==> src/rtl/bist_pkg.sv <==
// rtl/bist_pkg.sv - shared FSM encoding, read-latency bounds and expected-word helper
package bist_pkg;

    typedef enum logic [1:0] {
        IDLE  = 2'd0,
        RUN   = 2'd1,
        DRAIN = 2'd2,
        DONE  = 2'd3
    } bist_state_t;

    localparam int RD_LAT_MIN = 1;
    localparam int RD_LAT_MAX = 4;
    localparam int MAX_DATA_W = 64;

    // Callers size-cast the result down to their own data width.
    function automatic logic [MAX_DATA_W-1:0] expand_bit(input logic b);
        return {MAX_DATA_W{b}};
    endfunction

endpackage

==> src/rtl/bist_response_analyzer_if.sv <==
// rtl/bist_response_analyzer_if.sv - controller/memory side bundle of the BIST response analyzer
interface bist_response_analyzer_if #(
    parameter int ADDR_W = 4,
    parameter int DATA_W = 8,
    parameter int CNT_W  = 8
);
    logic              start;
    logic              read_en;
    logic              data_bit;
    logic [ADDR_W-1:0] addr;
    logic              test_end;
    logic [DATA_W-1:0] rdata;
    logic              done;
    logic              status;
    logic [CNT_W-1:0]  err_cnt;
    logic              fail_valid;
    logic [ADDR_W-1:0] fail_addr;
    logic [DATA_W-1:0] fail_syn;

    modport master (
        output start, read_en, data_bit, addr, test_end, rdata,
        input  done, status, err_cnt, fail_valid, fail_addr, fail_syn
    );

    modport slave (
        input  start, read_en, data_bit, addr, test_end, rdata,
        output done, status, err_cnt, fail_valid, fail_addr, fail_syn
    );
endinterface

==> src/rtl/bist_rd_pipe.sv <==
// rtl/bist_rd_pipe.sv - valid-tagged delay line aligning {addr, data_bit} with returning read data
module bist_rd_pipe #(
    parameter int ADDR_W = 4,
    parameter int DEPTH  = 1
) (
    input  logic              clk,
    input  logic              rst,
    input  logic              clr,
    input  logic              push,
    input  logic [ADDR_W-1:0] in_addr,
    input  logic              in_bit,
    output logic              out_valid,
    output logic [ADDR_W-1:0] out_addr,
    output logic              out_bit
);
    logic [DEPTH-1:0]  vld;
    logic [DEPTH-1:0]  bits;
    logic [ADDR_W-1:0] addrs [DEPTH];

    always_ff @(posedge clk) begin
        if (rst || clr) begin
            vld  <= '0;
            bits <= '0;
            for (int i = 0; i < DEPTH; i++) addrs[i] <= '0;
        end else begin
            vld[0]   <= push;
            bits[0]  <= in_bit;
            addrs[0] <= in_addr;
            for (int i = 1; i < DEPTH; i++) begin
                vld[i]   <= vld[i-1];
                bits[i]  <= bits[i-1];
                addrs[i] <= addrs[i-1];
            end
        end
    end

    assign out_valid = vld[DEPTH-1];
    assign out_bit   = bits[DEPTH-1];
    assign out_addr  = addrs[DEPTH-1];
endmodule

==> src/rtl/bist_response_analyzer.sv <==
// rtl/bist_response_analyzer.sv - compares March read data with the background word; BIST_FAIL_LOG_EN adds the first-fail record
module bist_response_analyzer
    import bist_pkg::*;
#(
    parameter int ADDR_W = 4,
    parameter int DATA_W = 8,
    parameter int RD_LAT = 1,
    parameter int CNT_W  = 8
) (
    input  logic                     clk,
    input  logic                     rst,
    bist_response_analyzer_if.slave  bus
);
    // Out-of-range latencies are clamped so the delay line and drain counter stay consistent.
    localparam int LAT = (RD_LAT < RD_LAT_MIN) ? RD_LAT_MIN :
                         (RD_LAT > RD_LAT_MAX) ? RD_LAT_MAX : RD_LAT;

    bist_state_t       state, state_next;
    logic              push, load_drain, clr, mismatch;
    logic [2:0]        drain_cnt;
    logic              pv, pb;
    logic [ADDR_W-1:0] pa;
    logic [DATA_W-1:0] exp_word, syn;
    logic [CNT_W-1:0]  err_cnt, err_next;
    logic              done_r, status_r;

    assign clr = bus.start;

    bist_rd_pipe #(.ADDR_W(ADDR_W), .DEPTH(LAT)) u_pipe (
        .clk       (clk),
        .rst       (rst),
        .clr       (clr),
        .push      (push),
        .in_addr   (bus.addr),
        .in_bit    (bus.data_bit),
        .out_valid (pv),
        .out_addr  (pa),
        .out_bit   (pb)
    );

    assign exp_word = DATA_W'(expand_bit(pb));
    assign syn      = bus.rdata ^ exp_word;
    assign mismatch = pv && (state == RUN || state == DRAIN) && !bus.start && (syn != '0);

    always_ff @(posedge clk) begin
        if (rst) state <= IDLE;
        else     state <= state_next;
    end

    always_comb begin
        state_next = state;
        push       = 1'b0;
        load_drain = 1'b0;
        case (state)
            IDLE:  if (bus.start) state_next = RUN;
            RUN: begin
                if (!bus.start) begin
                    push = bus.read_en;
                    if (bus.test_end) begin
                        state_next = DRAIN;
                        load_drain = 1'b1;
                    end
                end
            end
            DRAIN: begin
                if (bus.start)             state_next = RUN;
                else if (drain_cnt == '0)  state_next = DONE;
            end
            DONE:  if (bus.start) state_next = RUN;
            default: state_next = IDLE;
        endcase
    end

    always_ff @(posedge clk) begin
        if (rst)                                drain_cnt <= '0;
        else if (load_drain)                    drain_cnt <= 3'(LAT - 1);
        else if (state == DRAIN && drain_cnt != '0) drain_cnt <= drain_cnt - 3'd1;
    end

    always_comb begin
        err_next = err_cnt;
        if (clr)                               err_next = '0;
        else if (mismatch && err_cnt != '1)    err_next = err_cnt + 1'b1;
    end

    always_ff @(posedge clk) begin
        if (rst) err_cnt <= '0;
        else     err_cnt <= err_next;
    end

    // Status is taken from err_next so the last drained read is included.
    always_ff @(posedge clk) begin
        if (rst || clr) begin
            done_r   <= 1'b0;
            status_r <= 1'b0;
        end else if (state == DRAIN && state_next == DONE) begin
            done_r   <= 1'b1;
            status_r <= (err_next == '0);
        end
    end

    assign bus.done    = done_r;
    assign bus.status  = status_r;
    assign bus.err_cnt = err_cnt;

`ifdef BIST_FAIL_LOG_EN
    logic              fv_r;
    logic [ADDR_W-1:0] fa_r;
    logic [DATA_W-1:0] fs_r;

    always_ff @(posedge clk) begin
        if (rst || clr) begin
            fv_r <= 1'b0;
            fa_r <= '0;
            fs_r <= '0;
        end else if (mismatch && !fv_r) begin
            fv_r <= 1'b1;
            fa_r <= pa;
            fs_r <= syn;
        end
    end

    assign bus.fail_valid = fv_r;
    assign bus.fail_addr  = fa_r;
    assign bus.fail_syn   = fs_r;
`else
    logic unused_fail_addr;
    assign unused_fail_addr = &{1'b0, pa};

    assign bus.fail_valid = 1'b0;
    assign bus.fail_addr  = '0;
    assign bus.fail_syn   = '0;
`endif
endmodule
==> src/flat_wrapper.sv <==
// flat-port wrapper written by rule: the top's interface ports become plain ports
module bist_response_analyzer_flat import bist_pkg::*;
#(
    parameter int ADDR_W = 4,
    parameter int DATA_W = 8,
    parameter int RD_LAT = 1,
    parameter int CNT_W  = 8
)
  (clk, rst, bus_start, bus_read_en, bus_data_bit, bus_addr, bus_test_end, bus_rdata, bus_done, bus_status, bus_err_cnt, bus_fail_valid, bus_fail_addr, bus_fail_syn);
  bist_response_analyzer_if #(.ADDR_W(ADDR_W), .DATA_W(DATA_W), .CNT_W(CNT_W)) bus_i ();
  input  logic clk;
  input  logic rst;
  input wire logic [$bits(bus_i.start)-1:0] bus_start;
  input wire logic [$bits(bus_i.read_en)-1:0] bus_read_en;
  input wire logic [$bits(bus_i.data_bit)-1:0] bus_data_bit;
  input wire logic [$bits(bus_i.addr)-1:0] bus_addr;
  input wire logic [$bits(bus_i.test_end)-1:0] bus_test_end;
  input wire logic [$bits(bus_i.rdata)-1:0] bus_rdata;
  output wire logic [$bits(bus_i.done)-1:0] bus_done;
  output wire logic [$bits(bus_i.status)-1:0] bus_status;
  output wire logic [$bits(bus_i.err_cnt)-1:0] bus_err_cnt;
  output wire logic [$bits(bus_i.fail_valid)-1:0] bus_fail_valid;
  output wire logic [$bits(bus_i.fail_addr)-1:0] bus_fail_addr;
  output wire logic [$bits(bus_i.fail_syn)-1:0] bus_fail_syn;
  assign bus_i.start = bus_start;
  assign bus_i.read_en = bus_read_en;
  assign bus_i.data_bit = bus_data_bit;
  assign bus_i.addr = bus_addr;
  assign bus_i.test_end = bus_test_end;
  assign bus_i.rdata = bus_rdata;
  assign bus_done = bus_i.done;
  assign bus_status = bus_i.status;
  assign bus_err_cnt = bus_i.err_cnt;
  assign bus_fail_valid = bus_i.fail_valid;
  assign bus_fail_addr = bus_i.fail_addr;
  assign bus_fail_syn = bus_i.fail_syn;
  bist_response_analyzer #(.ADDR_W(ADDR_W), .DATA_W(DATA_W), .RD_LAT(RD_LAT), .CNT_W(CNT_W)) u_core (.clk(clk), .rst(rst), .bus(bus_i));
endmodule
==> config.mk <==
export PLATFORM = asap7
export DESIGN_NAME = bist_response_analyzer_flat
export DESIGN_NICKNAME = d
export VERILOG_FILES = /design/src/rtl/bist_pkg.sv /design/src/rtl/bist_response_analyzer_if.sv /design/src/rtl/bist_rd_pipe.sv /design/src/rtl/bist_response_analyzer.sv /design/src/flat_wrapper.sv
export SDC_FILE = /design/constraint.sdc
export NUM_CORES = 1
export LEC_CHECK = 0
export ABC_CLOCK_PERIOD_IN_PS = 540
export BUFFER_PORTS_ARGS = -buffer_cell BUFx2_ASAP7_75t_R
export CAP_MARGIN = 20
export CORE_UTILIZATION = 30
export CORNER = TC
export DETAILED_ROUTE_END_ITERATION = 12
export PLACE_DENSITY = 0.55
export SETUP_SLACK_MARGIN = 20.0
export SLEW_MARGIN = 0
export SYNTH_ARGS = -nofsm -noshare
export SYNTH_HDL_FRONTEND = slang
export SYNTH_SLANG_ARGS = --single-unit
==> constraint.sdc <==
# times in ps, capacitances in fF
create_clock -name clk -period 540 [get_ports clk]
set_input_delay 81 -clock clk [delete_from_list [all_inputs] [get_ports clk]]
set_output_delay 81 -clock clk [all_outputs]
set_load 10 [all_outputs]
==> flow_summary_export.csv, run 1 <==
group,metric,value,unit
timing,fin_crit_sh,0.592,
clock_tree,cts_made_buffers,3,
routing,viasPerCell,5.23,
grt,grt_pass1_vias,1080,
floorplanning,fp.coreArea,47.4,um2
logic_synthesis,ys_seq_area_frac,0.329,
pwr,power.total,87.5,uW
setup_path,ff2ff_setup_slack,220,ps
placed_design,dp_hpwl,231,um
logic_synthesis,syn_inst,127,
pwr,power.density,4830,nW/um2
logic_synthesis,async_flop_share,0,
setup_path,path_max_fanout,8,
grt,grt_remaining_overflow,0,
clock_tree,clk_latency,47,ps
pwr,p_clk_frac,0.427,
logic_synthesis,synth-main-ff-cell,"DFFHQNx1",
finish,fin_nets,169,
timing,skew,4.92,ps
timing,hold_viol_final,0,
floorplanning,pin_count,41,
timing,worstMarginPinSlew,90.4,ps
timing,relSlewSlack,0.718,
routing,dr.pass1.iters,2,
logic_synthesis,synth_warnings,1,
logic_synthesis,syn_area_per_cell,0.118,um2
clock_tree,ctsLongestPathBuffers,2,
setup_path,r2r-start,"u_core.bus.err_cnt[4]",
routing,drcViolationCount,0,
pwr,peakVddDrop,1.37,mV
pwr,internal_power,64.6,uW
floorplanning,core.rowCount,25,
clock_tree,clock_sinks,17,
routing,dr_total_vias,1046,
clock_tree,post_cts_resized,0,
floorplanning,dieArea,82.5,um2
pwr,swShare,0.262,
routing,top_layer_used,"M5",
grt,track_usage,0.0449,
placed_design,io_buffers,23,
finish,antenna_cells,0,
setup_path,critPathLaunchType,"register",
timing,rsz0062_at_grt,"false",
clock_tree,postCtsSetupBuffers,0,
setup_path,cp_data_required_time,577,ps
grt,grt_max_degree,13,
clock_tree,cts_hold_buf,0,
timing,tns,0,ps
timing,fin_ws,220,ps
floorplanning,fp.dieH,9.08,um
clock_tree,cts_tree,"built",
floorplanning,initial_core_util,0.318,
timing,slew_viol_final,0,
finish,final_cell_mix,"BUFx2, INVx1, DFFHQNx1, AND3x1, TIELOx1",
placed_design,routabilityCongestion,0.493,
setup_path,crit_arrival,357,ps
timing,max_freq,3.13,GHz
logic_synthesis,synth_cell_types,29,
routing,antenna_left,0,
setup_path,end_kind,"register",
grt,grt_pass1_wl,455,um
pwr,switching_power,22.9,uW
clock_tree,cts_root_buffer,"BUFx2",
placed_design,pre_cts_slack,163,ps
routing,drt_iter0_drc,16,
hold_path,hp-class,"input pin to register",
run,drv_cap,0,
finish,drive_gt1_frac,0.333,
clock_tree,path_clk_slew,36,ps
run_status,status,"finished clean",
pwr,power_leakage,15.9,nW
logic_synthesis,syn_area,15.0,um2
routing,m4_length,19,um
finish,nFillCells,261,
timing,finalSetupViolations,0,
hold_path,whs_endpoint,"u_core.u_pipe.out_valid",
routing,wl_per_cell,1.38,um
pwr,comb_power_share,0.140,
logic_synthesis,synth_seq_cells,17,
pwr,sequentialPowerShare,0.433,
floorplanning,die_w,9.08,um
hold_path,min_from,"bus_read_en",
timing,min_period,320,ps
routing,wl_m2,104,um
setup_path,r2r_cells,6,
routing,dr_wl_m3,131,um
clock_tree,h-tree-depth,1,
routing,routed_wl,276,um
finish,syn2layout_area_growth,20.4,%
setup_path,crit_type,"register to register",
finish,layout_commonest_cell,"BUFx2",
hold_path,hold_path_depth,2,
setup_path,regToRegEndpoint,"u_core.bus.status",
kinds of logic after synthesis:
family | Yosys count | synth area share
flops | 17 | 0.329
buf+inv | 35 | 0.139
other cells | 1 | 0.00291
compound gates | 19 | 0.147
simple gates | 51 | 0.339
xor+xnor | 4 | 0.0426
layout make-up:
class | instances | area, um2 | area share
clock buffers | 4 | 0.656 | 0.0362
flip-flops and latches | 17 | 4.96 | 0.274
inverters | 19 | 0.846 | 0.0467
tie cells | 13 | 0.569 | 0.0314
repair buffers | 23 | 1.68 | 0.0925
well taps | 50 | 1.46 | 0.0805
multi-input cells | 74 | 7.96 | 0.439
registers in the layout, summed over array words and instances, names as in the netlist:
register and cells:
u_core.drain_cnt 3, u_core.u_pipe.out_valid 1, u_core.bus.err_cnt 8, u_core.state 2, u_core.bus.status 1, u_core.bus.done 1
u_core.u_pipe.out_bit 1
cell usage after synthesis (2+ instances only):
master,count,area share
AND2x2,6,0.035
AND3x1,14,0.081
AND4x1,3,0.020
AO21x1,5,0.029
AOI21x1,2,0.016
BUFx2,15,0.073
DFFHQNx1,17,0.33
INVx1,18,0.052
NAND2x1,8,0.047
NAND3x1,2,0.021
NOR2x1,5,0.029
OA21x2,6,0.041
OAI21x1,3,0.023
OR2x2,2,0.012
OR4x1,3,0.020
OR5x1,3,0.023
XNOR2x2,3,0.032
power by group through the flow:
stage	clock (mW)	sequential (mW)	combinational (mW)
final	0.0374	0.0379	0.0122
after global routing	0.0390	0.0380	0.0127
after CTS	0.0379	0.0379	0.0122
after detailed placement	0	0.0396	0.0121
after global placement	0	0.0396	0.0121
after floorplan	0	0.0396	0.0114
per-layer routing:
| layer | GRT usage | vias up |
|---|---|---|
| M4 | 0.0155 | 25 |
| M2 | 0.0851 | 527 |
| M7 | 0 | - |
| M5 | 0.0281 | 0 |
| M1 | - | 444 |
| M6 | 0 | 0 |
| M3 | 0.0910 | 50 |
critical path, cell delays in order, from the launching register on:
cell and delay, ps:
DFFHQNx1 70, OR5x1 57, OR4x1 39, AND4x1 43, NAND3x2 42, AO221x1 37, AO31x2 22
worst max path at each step:
stage | from | endpoint | slack, ps | cells after the start
2_1_floorplan | bus_rdata[7] | u_core.bus.status | 218 | 7
3_3_place_gp | bus_rdata[7] | u_core.bus.status | 169 | 7
3_5_place_dp | bus_rdata[7] | u_core.bus.status | 163 | 7
4_1_cts | u_core.bus.err_cnt[4] | u_core.bus.status | 219 | 6
5_1_grt | u_core.bus.err_cnt[4] | u_core.bus.status | 211 | 6
6_report | u_core.bus.err_cnt[4] | u_core.bus.status | 220 | 6
metrics by stage:
step                      instance area (um2)  hold slack (ps)  instances   util
final                                    18.1             45.7        200  0.382
after global routing                     18.1             42.4        200  0.382
after CTS                                18.1             44.2        200  0.382
after detailed placement                 17.5             68.5        196  0.369
after global placement                   17.5             68.4        196  0.369
after floorplan                          15.6             67.3        139      -
(Power assumes the default switching activity.)
==> run 2, diff against run 1 <==
- ABC_CLOCK_PERIOD_IN_PS: 540 -> 310
- clock period: 540 -> 310 ps (I/O delays scaled with it)
==> flow_summary_export.csv, run 2 (synthesis gave the netlist of run 1 again) <==
group,metric,value,unit
run_status,status,"finished clean",
finish,layout_commonest_cell,"BUFx2",
pwr,peakVddDrop,2.00,mV
pwr,sequentialPowerShare,0.427,
routing,antenna_left,0,
pwr,power_leakage,18.1,nW
grt,m3_usage,0.0946,
routing,dr_total_vias,1111,
floorplanning,core.rowCount,25,
clock_tree,post_cts_resized,1,
finish,drive_gt1_frac,0.389,
clock_tree,cts_hold_buf,0,
finish,fin_nets,181,
clock_tree,h-tree-depth,1,
grt,gr-max-usage-layer,"M3",
placed_design,dp_hpwl,237,um
finish,antenna_cells,0,
finish,final_cell_mix,"BUFx2, INVx1, DFFHQNx1, AND3x1, TIELOx1",
clock_tree,cts_root_buffer,"BUFx2",
clock_tree,cts_tree,"built",
pwr,power.density,8020,nW/um2
clock_tree,clk_latency,47,ps
pwr,internal_power,113,uW
timing,rsz0062_at_grt,"false",
timing,finalSetupViolations,0,
timing,relSlewSlack,0.837,
hold_path,hp-class,"input pin to register",
finish,top_register,"u_core.bus.err_cnt",
placed_design,routabilityCongestion,0.491,
pwr,comb_power_share,0.148,
timing,fin_crit_sh,0.893,
routing,wl_per_cell,1.32,um
floorplanning,initial_core_util,0.318,
routing,drcViolationCount,0,
floorplanning,dieArea,82.5,um2
clock_tree,path_clk_slew,35,ps
setup_path,end_kind,"register",
setup_path,cp_data_required_time,358,ps
floorplanning,pin_count,41,
floorplanning,die_w,9.08,um
pwr,p_clk_frac,0.424,
run,drv_cap,0,
floorplanning,fp.dieH,9.08,um
timing,hold_viol_final,0,
finish,nFillCells,254,
floorplanning,fp.coreArea,47.4,um2
timing,tns,0,ps
timing,slew_viol_final,0,
placed_design,io_buffers,23,
clock_tree,ctsLongestPathBuffers,2,
timing,min_period,277,ps
setup_path,crit_type,"register to register",
routing,routed_wl,280,um
routing,drt_iter0_drc,6,
setup_path,critPathLaunchType,"register",
setup_path,path_max_fanout,5,
timing,max_freq,3.61,GHz
grt,grt_pass1_wl,461,um
timing,skew,3.91,ps
clock_tree,postCtsSetupBuffers,0,
timing,worstMarginPinSlew,52.1,ps
finish,syn2layout_area_growth,27.5,%
clock_tree,cts_made_buffers,3,
grt,track_usage,0.0460,
routing,viasPerCell,5.24,
finish,largestRegisters,"u_core.bus.err_cnt: 8 flops, u_core.drain_cnt: 3 flops, u_core.state: 2 flops",
grt,grt_remaining_overflow,0,
grt,grt_util_m4,0.0124,
pwr,power.total,154,uW
pwr,switching_power,40.5,uW
grt,grt_pass1_vias,1111,
finish,largest_reg_flops,8,
grt,globalRoutem2Util,0.0859,
clock_tree,clock_sinks,17,
routing,dr.pass1.iters,2,
finish,design_area,19.2,um2
grt,grt_max_degree,12,
placed_design,postPlaceCellArea,18.5,um2
pwr,swShare,0.263,
setup_path,crit_arrival,325,ps
==> run 2: per-layer routing <==
metal	up-vias	routed length [um]
M7	-	0
M5	0	19
M6	0	0
M4	24	17
M2	563	101
M1	468	-
M3	56	142
==> run 2: worst paths after layout <==
check	slack, ps	end	depth (start not counted)	start
worst min register to register	66	u_core.bus.done	2	u_core.bus.done
worst min-delay path	11	u_core.u_pipe.out_valid	2	bus_read_en
worst max-delay path	33	u_core.bus.status	7	u_core.bus.err_cnt[2]
worst max register to register	33	u_core.bus.status	7	u_core.bus.err_cnt[2]
==> run 2: stage by stage <==
| stage | util | setup WS (ps) | cells | hold slack (ps) |
|---|---|---|---|---|
| after global routing | 0.405 | 25.5 | 212 | 9.67 |
| final | 0.405 | 33.1 | 212 | 11.4 |
| after global placement | 0.391 | 10.8 | 208 | 68.0 |
| after floorplan | - | 22.4 | 139 | 43.8 |
| after CTS | 0.405 | 32.8 | 212 | 10.2 |
| after detailed placement | 0.391 | 9.39 | 208 | 68.4 |
==> run 2: area by class of cell <==
class	count	area (um2)	share of cell area
Inverter	19	0.846	0.0441
Sequential cell	17	4.96	0.258
Multi-Input combinational cell	74	7.98	0.416
Tie cell	13	0.569	0.0296
Clock buffer	4	0.656	0.0342
Tap cell	50	1.46	0.0760
Timing Repair Buffer	35	2.73	0.142
==> run 2: power groups by stage <==
| stage | clock [mW] | sequential, mW | combinational [mW] |
|---|---|---|---|
| finish | 0.0653 | 0.0658 | 0.0228 |
| global route | 0.0677 | 0.0658 | 0.0237 |
| CTS | 0.0664 | 0.0658 | 0.0227 |
| detailed placement | 0 | 0.0687 | 0.0227 |
| global placement | 0 | 0.0687 | 0.0225 |
| floorplan | 0 | 0.0689 | 0.0199 |
==> run 2: critical path, stage by stage (launching register included) <==
cell      delay (ps)
DFFHQNx1          64
OR5x1             54
OR4x1             40
AND4x2            28
NAND3x2           26
BUFx3             24
AOI221x1          17
AO31x2            25
==> run 3, diff against run 2 <==
- PLACE_DENSITY: 0.55 -> 0.54
- SYNTH_HIERARCHICAL: default -> 1
- SYNTH_MINIMUM_KEEP_SIZE: default -> 0
==> flow_summary_export.csv, run 3 <==
group,metric,value,unit
routing,dr.pass1.iters,2,
timing,slew_viol_final,0,
logic_synthesis,syn_inst,130,
setup_path,crit_chain,"XNOR2x1 -> OR3x1 -> OR4x1 -> BUFx6f -> OR3x1 -> XNOR2x1 -> AND2x2",
timing,worstMarginPinSlew,64.7,ps
finish,fin_nets,184,
clock_tree,path_clk_slew,30,ps
setup_path,critPathBufInv,1,
routing,wl_m2,109,um
setup_path,crit_arrival,310,ps
finish,final_cell_mix,"BUFx2, INVx1, DFFHQNx1, TIELOx1, BUFx3",
finish,design_area,19.1,um2
logic_synthesis,syn_area_per_cell,0.118,um2
routing,antenna_left,0,
hold_path,hp-class,"input pin to register",
timing,rsz0062_at_grt,"false",
floorplanning,initial_core_util,0.308,
clock_tree,cts_root_buffer,"BUFx2",
clock_tree,cts_hold_buf,0,
setup_path,crit_type,"register to register",
finish,nFillCells,271,
finish,top_register,"u_core/bus.err_cnt",
timing,skew,3.16,ps
pwr,peakVddDrop,1.72,mV
finish,largestRegisters,"u_core/bus.err_cnt: 8 flops, u_core/drain_cnt: 3 flops, u_core/state: 2 flops",
placed_design,routabilityCongestion,0.489,
routing,dr_total_vias,1104,
run,drv_cap,0,
setup_path,path_max_fanout,4,
clock_tree,ctsLongestPathBuffers,2,
clock_tree,h-tree-depth,1,
placed_design,dp_hpwl,224,um
setup_path,critical_path.max_stage_delay,63,ps
timing,tns,0,ps
finish,drive_gt1_frac,0.394,
setup_path,cp_top_family,"simple AND/OR/NAND/NOR gates",
floorplanning,dieArea,83.6,um2
pwr,power_leakage,17.9,nW
setup_path,slowest_stage,"DFFHQNx1",
routing,m4_length,13,um
timing,whs,17.1,ps
setup_path,cp_data_required_time,344,ps
timing,min_period,276,ps
floorplanning,core.rowCount,26,
setup_path,critPathLaunchType,"register",
setup_path,end_kind,"register",
grt,grt_pass1_wl,470,um
logic_synthesis,syn_area,15.3,um2
routing,drt_iter0_drc,6,
setup_path,ff2ff_setup_slack,34,ps
finish,postLayoutCoreUtil,0.384,
timing,finalSetupViolations,0,
logic_synthesis,synth_warnings,34,
routing,drcViolationCount,0,
finish,syn2layout_area_growth,24.6,%
clock_tree,cts_made_buffers,3,
routing,viasPerCell,5.09,
run_status,status,"finished clean",
grt,grt_remaining_overflow,0,
timing,hold_viol_final,0,
grt,track_usage,0.0419,
floorplanning,fp.coreArea,49.7,um2
floorplanning,pin_count,41,
floorplanning,fp.dieH,9.14,um
pwr,power.density,6410,nW/um2
placed_design,postPlaceCellArea,18.5,um2
finish,antenna_cells,0,
grt,grt_pass1_vias,1100,
finish,layout_commonest_cell,"BUFx2",
finish,largest_reg_flops,8,
timing,relSlewSlack,0.798,
routing,wl_per_cell,1.22,um
placed_design,io_buffers,23,
timing,fin_crit_sh,0.892,
floorplanning,die_w,9.14,um
grt,grt_max_degree,10,
clock_tree,clk_latency,44,ps
routing,dr_wl_m3,126,um
timing,max_freq,3.62,GHz
clock_tree,clock_sinks,17,
routing,routed_wl,265,um
clock_tree,cts_tree,"built",
-- run 3: worst paths after layout --
kind,from,endpoint,cells past startpoint
max,u_core/state[0],u_core/bus.err_cnt[2],7
min,bus_data_bit,u_core/u_pipe/out_bit,2
max reg2reg,u_core/state[0],u_core/bus.err_cnt[2],7
min reg2reg,u_core/bus.done,u_core/bus.done,1
-- run 3: cell type report --
type                    instances  area, um2  area share
multi-input cells              76       8.12       0.426
flip-flops and latches         17       4.96       0.260
clock buffers                   4      0.292      0.0153
repair buffers                 34       2.70       0.141
well taps                      52       1.52      0.0795
inverters                      21      0.919      0.0482
tie cells                      13      0.569      0.0298
-- run 3: repair_timing --
action,in CTS,in global routing
resized for setup,0,0
endpoints found under the setup margin,1,1
setup buffers,1,2
pin swaps,0,1
endpoints found under the hold margin,0,0
-- run 3: stage by stage --
stage	worst slack [ps]	total power [mW]	cells
2_1_floorplan	15.7	0.0883	142
3_3_place_gp	19.7	0.0907	210
3_5_place_dp	18.9	0.0908	210
4_1_cts	28.3	0.123	215
5_1_grt	25.9	0.126	217
6_report	33.6	0.122	217
-- run 3: report_power, final --
group	internal (mW)	switching [mW]
sequential	0.0651	0.000449
clock	0.0132	0.0205
combinational	0.00607	0.0169
total	0.0844	0.0378
-- run 3: layer usage --
| layer | share of wire | global-route usage |
|---|---|---|
| M6 | 0 | 0 |
| M4 | 0.049 | 0.0196 |
| M7 | 0 | 0 |
| M2 | 0.41 | 0.0873 |
| M3 | 0.48 | 0.0820 |
| M5 | 0.060 | 0.0150 |
